File: config.mk
export PLATFORM = ihp-sg13g2
export DESIGN_NAME = stream_pkt_fifo
export DESIGN_NICKNAME = d
export VERILOG_FILES = /design/src/rtl/stream_pkg.sv /design/src/rtl/stream_fifo_ram.sv /design/src/rtl/stream_pkt_fifo.sv
export SDC_FILE = /design/constraint.sdc
export NUM_CORES = 1
export LEC_CHECK = 0
export ABC_AREA = 1
export BUFFER_PORTS_ARGS = -buffer_cell sg13g2_buf_2
export CAP_MARGIN = 15
export CORE_MARGIN = 17
export CORE_UTILIZATION = 30
export CTS_CLUSTER_DIAMETER = 80
export CTS_CLUSTER_SIZE = 5
export DETAILED_ROUTE_END_ITERATION = 8
export HOLD_SLACK_MARGIN = 0.15
export SLEW_MARGIN = 10
export SYNTH_ARGS = -nofsm -noshare
export SYNTH_HDL_FRONTEND = slang
export SYNTH_HIERARCHICAL = 1
export SYNTH_SLANG_ARGS = --single-unit
File: constraint.sdc
create_clock -name clk -period 3.4 [get_ports clk]
set_clock_uncertainty 0.05 [all_clocks]
set_input_delay 0.34 -clock clk [delete_from_list [all_inputs] [get_ports clk]]
set_output_delay 0.34 -clock clk [all_outputs]
set_load 0.02 [all_outputs]
File: src/rtl/stream_pkg.sv
`default_nettype none
// ============================================================================
// Module      : stream_pkg
// Description : Shared helpers for the buffered packet stream stage.
//               Width helpers derive pointer/count widths from the depth, and
//               the mode constants name the two egress policies.
// Revision    : 1.0 - initial release
// ============================================================================
package stream_pkg;

  // Egress policies selected by PACKET_MODE
  localparam int PKT_MODE_CUT_THROUGH = 0;
  localparam int PKT_MODE_STORE_FWD   = 1;

  // Address bits needed to index DEPTH entries (DEPTH is a power of 2, >= 2)
  function automatic int addr_w(input int depth);
    return $clog2(depth);
  endfunction

  // Pointer/count width: one extra bit separates full from empty and lets
  // counts reach DEPTH itself
  function automatic int cnt_w(input int depth);
    return addr_w(depth) + 1;
  endfunction

endpackage
`default_nettype wire

File: src/rtl/stream_fifo_ram.sv
`default_nettype none
// ============================================================================
// Module      : stream_fifo_ram
// Description : DEPTH x (DATA_WIDTH+1) storage for the packet FIFO.
//               Synchronous write, asynchronous read, no reset on the array.
// Ports       : clk        - clock, write on rising edge
//               i_wr_en    - write strobe
//               i_wr_addr  - write address
//               i_wr_data  - {last, data} word to store
//               i_rd_addr  - read address
//               o_rd_data  - {last, data} word at i_rd_addr (combinational)
// Revision    : 1.0 - initial release
// ============================================================================
module stream_fifo_ram
  import stream_pkg::*;
#(
  parameter int DATA_WIDTH = 8,
  parameter int DEPTH      = 16
) (
  input  logic                      clk,
  input  logic                      i_wr_en,
  input  logic [addr_w(DEPTH)-1:0]  i_wr_addr,
  input  logic [DATA_WIDTH:0]       i_wr_data,
  input  logic [addr_w(DEPTH)-1:0]  i_rd_addr,
  output logic [DATA_WIDTH:0]       o_rd_data
);

  logic [DATA_WIDTH:0] r_mem [DEPTH];

  always_ff @(posedge clk) begin
    if (i_wr_en) begin
      r_mem[i_wr_addr] <= i_wr_data;
    end
  end

  assign o_rd_data = r_mem[i_rd_addr];

endmodule
`default_nettype wire

File: src/rtl/stream_pkt_fifo.sv
`default_nettype none
// ============================================================================
// Module      : stream_pkt_fifo
// Description : Buffered stream stage carrying data/last/valid/ready.
//               PACKET_MODE 0: cut-through FIFO.
//               PACKET_MODE 1: store-and-forward; a packet is offered
//               downstream only once its last beat is stored, with a
//               full-storage escape so packets longer than DEPTH still drain.
// Ports       : clk      - clock, rising edge
//               rst      - asynchronous active-low reset
//               s_data   - upstream beat data
//               s_valid  - upstream beat valid
//               s_last   - upstream end of packet
//               s_ready  - beat can be accepted (not full)
//               m_data   - downstream beat data
//               m_valid  - downstream beat valid
//               m_last   - downstream end of packet
//               m_ready  - downstream accepts the beat
//               fill     - stored beat count, 0..DEPTH
//               pkt_cnt  - complete packets stored (last beats held)
// Revision    : 1.0 - initial release
// ============================================================================
module stream_pkt_fifo
  import stream_pkg::*;
#(
  parameter int DATA_WIDTH  = 8,
  parameter int DEPTH       = 16,
  parameter int PACKET_MODE = 0
) (
  input  logic                    clk,
  input  logic                    rst,
  input  logic [DATA_WIDTH-1:0]   s_data,
  input  logic                    s_valid,
  input  logic                    s_last,
  output logic                    s_ready,
  output logic [DATA_WIDTH-1:0]   m_data,
  output logic                    m_valid,
  output logic                    m_last,
  input  logic                    m_ready,
  output logic [$clog2(DEPTH):0]  fill,
  output logic [$clog2(DEPTH):0]  pkt_cnt
);

  localparam int ADDR_W = addr_w(DEPTH);
  localparam int CNT_W  = cnt_w(DEPTH);
  localparam logic [CNT_W-1:0] c_cnt_one = CNT_W'(1);

  typedef struct packed {
    logic                  last;
    logic [DATA_WIDTH-1:0] data;
  } stream_beat_t;

  logic [CNT_W-1:0]    r_wr_ptr;
  logic [CNT_W-1:0]    r_rd_ptr;
  logic [CNT_W-1:0]    r_fill;
  logic [CNT_W-1:0]    r_pkt_cnt;

  stream_beat_t        w_wr_beat;
  stream_beat_t        w_rd_beat;
  logic [DATA_WIDTH:0] w_rd_word;
  logic                w_empty;
  logic                w_full;
  logic                w_wr;
  logic                w_rd;
  logic                w_m_valid;
  logic                w_pkt_in;
  logic                w_pkt_out;

  // --------------------------------------------------------------------------
  // Status from registered pointers only; nothing passes straight through
  // --------------------------------------------------------------------------
  assign w_empty = (r_wr_ptr == r_rd_ptr);
  assign w_full  = (r_wr_ptr[ADDR_W-1:0] == r_rd_ptr[ADDR_W-1:0]) &&
                   (r_wr_ptr[ADDR_W] != r_rd_ptr[ADDR_W]);

  generate
    if (PACKET_MODE == PKT_MODE_STORE_FWD) begin : g_store_fwd
      // Hold back until a whole packet is stored. The full term releases an
      // oversize packet that could otherwise never complete.
      assign w_m_valid = !w_empty && ((r_pkt_cnt != '0) || w_full);
    end else begin : g_cut_through
      assign w_m_valid = !w_empty;
    end
  endgenerate

  assign s_ready = !w_full;
  assign m_valid = w_m_valid;

  assign w_wr      = s_valid && !w_full;
  assign w_rd      = w_m_valid && m_ready;
  assign w_pkt_in  = w_wr && s_last;
  assign w_pkt_out = w_rd && w_rd_beat.last;

  // --------------------------------------------------------------------------
  // Storage
  // --------------------------------------------------------------------------
  assign w_wr_beat.last = s_last;
  assign w_wr_beat.data = s_data;

  stream_fifo_ram #(
    .DATA_WIDTH (DATA_WIDTH),
    .DEPTH      (DEPTH)
  ) u_ram (
    .clk       (clk),
    .i_wr_en   (w_wr),
    .i_wr_addr (r_wr_ptr[ADDR_W-1:0]),
    .i_wr_data (w_wr_beat),
    .i_rd_addr (r_rd_ptr[ADDR_W-1:0]),
    .o_rd_data (w_rd_word)
  );

  assign w_rd_beat = w_rd_word;
  assign m_data    = w_rd_beat.data;
  assign m_last    = w_rd_beat.last;

  // --------------------------------------------------------------------------
  // Pointers and counters
  // --------------------------------------------------------------------------
  always_ff @(posedge clk or negedge rst) begin
    if (!rst) begin
      r_wr_ptr <= '0;
      r_rd_ptr <= '0;
    end else begin
      if (w_wr) r_wr_ptr <= r_wr_ptr + c_cnt_one;
      if (w_rd) r_rd_ptr <= r_rd_ptr + c_cnt_one;
    end
  end

  always_ff @(posedge clk or negedge rst) begin
    if (!rst) begin
      r_fill <= '0;
    end else begin
      case ({w_wr, w_rd})
        2'b10:   r_fill <= r_fill + c_cnt_one;
        2'b01:   r_fill <= r_fill - c_cnt_one;
        default: r_fill <= r_fill;
      endcase
    end
  end

  always_ff @(posedge clk or negedge rst) begin
    if (!rst) begin
      r_pkt_cnt <= '0;
    end else begin
      case ({w_pkt_in, w_pkt_out})
        2'b10:   r_pkt_cnt <= r_pkt_cnt + c_cnt_one;
        2'b01:   r_pkt_cnt <= r_pkt_cnt - c_cnt_one;
        default: r_pkt_cnt <= r_pkt_cnt;
      endcase
    end
  end

  assign fill    = r_fill;
  assign pkt_cnt = r_pkt_cnt;

endmodule
`default_nettype wire

==> out/qor.yml, run 1 <==
outcome:
  status: "complete, but fails checks"
  failed_checks: "max-fanout violations"
route:
  post_drt_via_cell_ratio: 5.47
  drt_iter0_drc: 309
  drc: 0
  wire_per_inst_um: 22.8
  drt_pass1_iterations: 4
  drt_wl_total_um: 28800
  ant_nets: 0
  vias: 6894
floorplanning:
  tapCellCount: 0
  core-area_um2: 50400
  dieArea_um2: 68000
  die_h_um: 261
  io_pins: 34
  die_w_um: 261
  fp-row-count: 59
  start_util: 0.306
clock_tree:
  clock_latency_ns: 0.39
  clockRootBuffer: "buf_8"
  cts_tree: "done"
  clk_pin_slew_ns: 0.02
  cts_setup_buffers: 0
  clock_sinks: 164
  cts_buffers: 49
  cts_max_level: 5
  cts_buffer_depth: 3
pwr:
  ir_worst_vdd_v: 0.0133
  leakagePower_nw: 2100
  powerDensity_nw_per_um2: 484
grt:
  grt_max_degree: 17
  grt_pass1_vias: 6901
  grt_usage: 0.0561
  gr-total-overflow: 0
  antenna_found_initial: 0
  grt_pass1_wl_um: 45000
sta:
  drv_slew: 0
  whs_ns: 0.226
  min_period_ns: 2.33
  setup_violations: 0
  max_freq_ghz: 0.428
  fin_ws_ns: 1.07
  slew_headroom: 0.876
  rsz0062_at_grt: "false"
  finalHoldViolCount: 0
  tightest_slew_ns: 0.312
  min_period_over_period: 0.687
  fin_tns_setup_ns: 0
  fanout_violations: 1
placed_design:
  port_buffers: 33
  place_congestion: 0.453
  placed_area_um2: 16400
  dpl.hpwl_um: 21400
  dp_slack_ns: 1.39
finish:
  nets: 1271
  area_growth_pct: 17.4
  layout_commonest_cell: "nand2_1"
  nFillCells: 3290
  diodes: 0
  drive_gt1_frac: 0.0913
  layout_common_cells: "nand2_1, dfrbpq_1, tiehi"
  fin_util: 0.359
  postLayoutCellArea_um2: 18100
yosys:
  ys_seq_area_frac: 0.521
  synth-seq-cells: 164
  netlist_area_um2: 15400
  yosysWarnings: 4
  synth.distinct_cells: 29
  syn-mean-instance-area_um2: 15.4
  synth_cells: 1002
  ys.flop_type: "dfrbpq_1"
worst_setup_path:
  arrival_ns: 1.94
  cp-start-kind: "register"
  cp_max_fo: 8
  worstPathRequired_ns: 3.01
  critPathKind: "register to output port"
  end_kind: "output port"
min_path:
  hp-class: "register to register"
job:
  maxCapViolCount: 0
[cells by family after synthesis]
logic type,Yosys count,synth area share
flip-flops,164,0.521
AO/OA/AOI/OAI,177,0.105
buffers and inverters,148,0.0931
XOR/XNOR,25,0.0235
other,1,0.000471
AND/OR/NAND/NOR,487,0.257
[state kept, by name (all words and copies together), names as in the netlist]
name	flops
u_ram/r_mem	144
fill	5
pkt_cnt	5
r_rd_ptr	5
r_wr_ptr	5
[metrics by stage]
step	instances	total power [mW]
3_5_place_dp	1195	6.72
6_report	1260	8.76
4_1_cts	1259	8.79
2_1_floorplan	1145	6.03
5_1_grt	1260	9.26
3_3_place_gp	1195	6.66
[final cells by class]
| cell class | instances | area, um2 | area share |
|---|---|---|---|
| multi-input cells | 689 | 5940 | 0.328 |
| inverters | 80 | 446 | 0.0247 |
| clock inverters | 4 | 21.8 | 0.00120 |
| flip-flops and latches | 164 | 8030 | 0.444 |
| tie cells | 144 | 1050 | 0.0577 |
| repair buffers | 130 | 1110 | 0.0614 |
| clock buffers | 49 | 1500 | 0.0831 |
[worst paths after layout]
path | from | endpoint | slack (ns) | cells after the start
max in group asynchronous | rst | pkt_cnt[4] | 2.49 | 3
worst min register to register | fill[4] | fill[4] | 0.23 | 1
worst max register to register | r_rd_ptr[2] | pkt_cnt[4] | 1.36 | 17
worst max-delay path | r_rd_ptr[0] | m_data[7] | 1.07 | 11
min in group asynchronous | rst | r_rd_ptr[3] | 0.52 | 2
worst min-delay path | fill[4] | fill[4] | 0.23 | 1
[routing by layer]
metal	up-vias	wire [um]	GRT usage
Metal1	3712	-	-
Metal5	-	0	0
Metal4	0	456	0
Metal3	92	13000	0.0940
Metal2	3090	15300	0.135
[cell usage after synthesis (all sizes together), types with 7 or more instances]
cell | number | area share
nand2 | 275 | 0.13
dfrbpq | 164 | 0.52
o21ai | 136 | 0.080
nand3 | 100 | 0.059
inv | 80 | 0.029
buf | 68 | 0.064
nand2b | 52 | 0.031
nor2 | 44 | 0.022
a21oi | 40 | 0.024
xnor2 | 15 | 0.014
xor2 | 10 | 0.0094
nor2b | 7 | 0.0048
[worst max-delay path, stage by stage (launching register included)]
cell and delay, ns:
dfrbpq_1 0.28, buf_1 0.19, buf_1 0.16, buf_1 0.16, buf_1 0.23, nor2_1 0.07, nor2_1 0.06, nand2_1 0.05
nand3_1 0.05, nand3_1 0.11, nand2_1 0.08, buf_2 0.11
[power breakdown]
| group | internal (mW) | switching, mW |
|---|---|---|
| clock network | 1.40 | 0.644 |
| registers | 3.83 | 0.334 |
| logic | 0.999 | 1.55 |
[what timing repair did]
item | CTS | global route
resized for setup | 0 | 0
endpoints found under the hold margin | 16 | 1
hold buffers | 11 | 1
Note: power is estimated with default switching activity, not from simulation.
==> run 2: changes to the inputs <==
==> constraint.sdc (replaced) <==
create_clock -name clk -period 2.42 [get_ports clk]
set_clock_uncertainty 0.05 [all_clocks]
set_input_delay 0.242 -clock clk [delete_from_list [all_inputs] [get_ports clk]]
set_output_delay 0.242 -clock clk [all_outputs]
set_load 0.02 [all_outputs]
==> out/qor.yml, run 2 (synthesis gave the netlist of run 1 again) <==
outcome:
  status: "complete, but fails checks"  # unchanged
  failed_checks: "max-fanout violations"  # unchanged
worst_setup_path:
  worstPathRequired_ns: 2.13  # was 3.01 ns
  critPathKind: "register to output port"  # unchanged
  cp-start-kind: "register"  # unchanged
  cp_max_fo: 8  # unchanged
  end_kind: "output port"  # unchanged
  arrival_ns: 1.91  # was 1.94 ns
finish:
  drive_gt1_frac: 0.0937  # was 0.0913
  register_area_um2: 8030  # unchanged
  diodes: 0  # unchanged
  top_register: "u_ram/r_mem"  # unchanged
  largest_reg_flops: 144  # unchanged
  area_growth_pct: 17.4  # about the same
  nFillCells: 3244  # was 3290
  layout_commonest_cell: "nand2_1"  # unchanged
  nets: 1270  # was 1271
  layout_common_cells: "nand2_1, dfrbpq_1, tiehi"  # unchanged
  multi_input_area_um2: 5940  # unchanged
floorplanning:
  dieArea_um2: 68000  # unchanged
  core-area_um2: 50400  # unchanged
  fp-row-count: 59  # unchanged
  die_h_um: 261  # unchanged
  die_w_um: 261  # unchanged
  start_util: 0.306  # unchanged
  io_pins: 34  # unchanged
  tapCellCount: 0  # unchanged
grt:
  grt_usage: 0.0576  # was 0.0561
  grt_pass1_wl_um: 46200  # was 45000 um
  antenna_found_initial: 0  # unchanged
  grt_pass1_vias: 7057  # was 6901
  grt_max_degree: 17  # unchanged
  gr-total-overflow: 0  # unchanged
pwr:
  ir_worst_vdd_v: 0.0201  # was 0.0133 V
  powerDensity_nw_per_um2: 680  # was 484 nW/um2
  leakagePower_nw: 2110  # was 2100 nW
placed_design:
  port_buffers: 33  # unchanged
  dpl.hpwl_um: 21900  # was 21400 um
  place_congestion: 0.461  # was 0.453
job:
  maxCapViolCount: 0  # unchanged
sta:
  tightest_slew_ns: 0.400  # was 0.312 ns
  finalHoldViolCount: 0  # unchanged
  max_freq_ghz: 0.455
  fanout_violations: 1  # unchanged
  drv_slew: 0  # unchanged
  min_period_over_period: 0.908
  whs_ns: 0.224  # was 0.226 ns
  slew_headroom: 0.840  # was 0.876
  min_period_ns: 2.20
  fin_tns_setup_ns: 0  # unchanged
  setup_violations: 0  # unchanged
  rsz0062_at_grt: "false"  # unchanged
clock_tree:
  cts_buffers: 49  # unchanged
  clockRootBuffer: "buf_8"  # unchanged
  cts_max_level: 5  # unchanged
  cts_tree: "done"  # unchanged
  clk_pin_slew_ns: 0.03  # was 0.02 ns
  cts_buffer_depth: 3  # unchanged
  clock_sinks: 164  # unchanged
  clock_latency_ns: 0.37  # was 0.39 ns
min_path:
  hp-class: "register to register"  # unchanged
route:
  wire_per_inst_um: 23.1  # was 22.8 um
  drt_iter0_drc: 372  # was 309
  post_drt_via_cell_ratio: 5.45  # was 5.47
  drt_wl_total_um: 29100  # was 28800 um
  drc: 0  # unchanged
  drt_pass1_iterations: 4  # unchanged
  vias: 6863  # was 6894
  ant_nets: 0  # unchanged
-- run 2: stage by stage --
stage	instance area (um2)	utilization	power, mW	std cells	worst slack (ns)
after floorplan	16500	-	8.48	1145	0.629
after global placement	16400	0.325	9.37	1194	0.529
after detailed placement	16400	0.325	9.44	1194	0.463
after CTS	18100	0.359	12.3	1259	0.146
after global routing	18100	0.359	13.0	1259	0.0582
final	18100	0.359	12.3	1259	0.222
-- run 2: power by group --
part | internal [mW] | switching [mW]
Sequential | 5.38 | 0.469
Clock | 1.96 | 0.899
Combinational | 1.41 | 2.18
Total | 8.75 | 3.55
-- run 2: timing repair --
item | 4_1_cts | 5_1_grt
setup endpoints to repair | 0 | 2
hold endpoints to repair | 24 | 0
setup buffers | 0 | 0
hold buffers | 12 | 0
gates resized for setup | 0 | 1
-- run 2: cell type report --
cell class,instances,share of cell area
clock inverter,4,0.00120
sequential,164,0.444
inverter,80,0.0247
clock buffer,49,0.0831
timing repair buffer,129,0.0613
multi-input combinational,689,0.328
tie,144,0.0577
-- run 2: path summary, 6_finish.rpt --
check | start | endpoint | slack (ns) | depth (start not counted)
max reg2reg | r_rd_ptr[0] | u_ram/r_mem[13][0] | 0.43 | 12
max | r_rd_ptr[0] | m_data[7] | 0.22 | 11
min reg2reg | fill[4] | fill[4] | 0.22 | 1
min in group asynchronous | rst | fill[1] | 0.41 | 2
min | fill[4] | fill[4] | 0.22 | 1
max in group asynchronous | rst | r_wr_ptr[2] | 1.59 | 3
-- run 2: critical path: stages (launching register included) --
cell	delay, ns
dfrbpq_1	0.23
buf_1	0.18
buf_1	0.19
buf_1	0.16
buf_2	0.15
buf_1	0.16
nand2_1	0.09
nand3_1	0.05
nand3_1	0.08
nand3_1	0.06
nand2_1	0.08
buf_2	0.11
-- run 2: layer usage --
metal	wire length, um	track usage	vias up	part of all wire
Metal4	522	0	0	0.018
Metal3	13800	0.0987	89	0.47
Metal2	14800	0.135	3076	0.51
Metal1	-	-	3698	-
Metal5	0	0	-	0
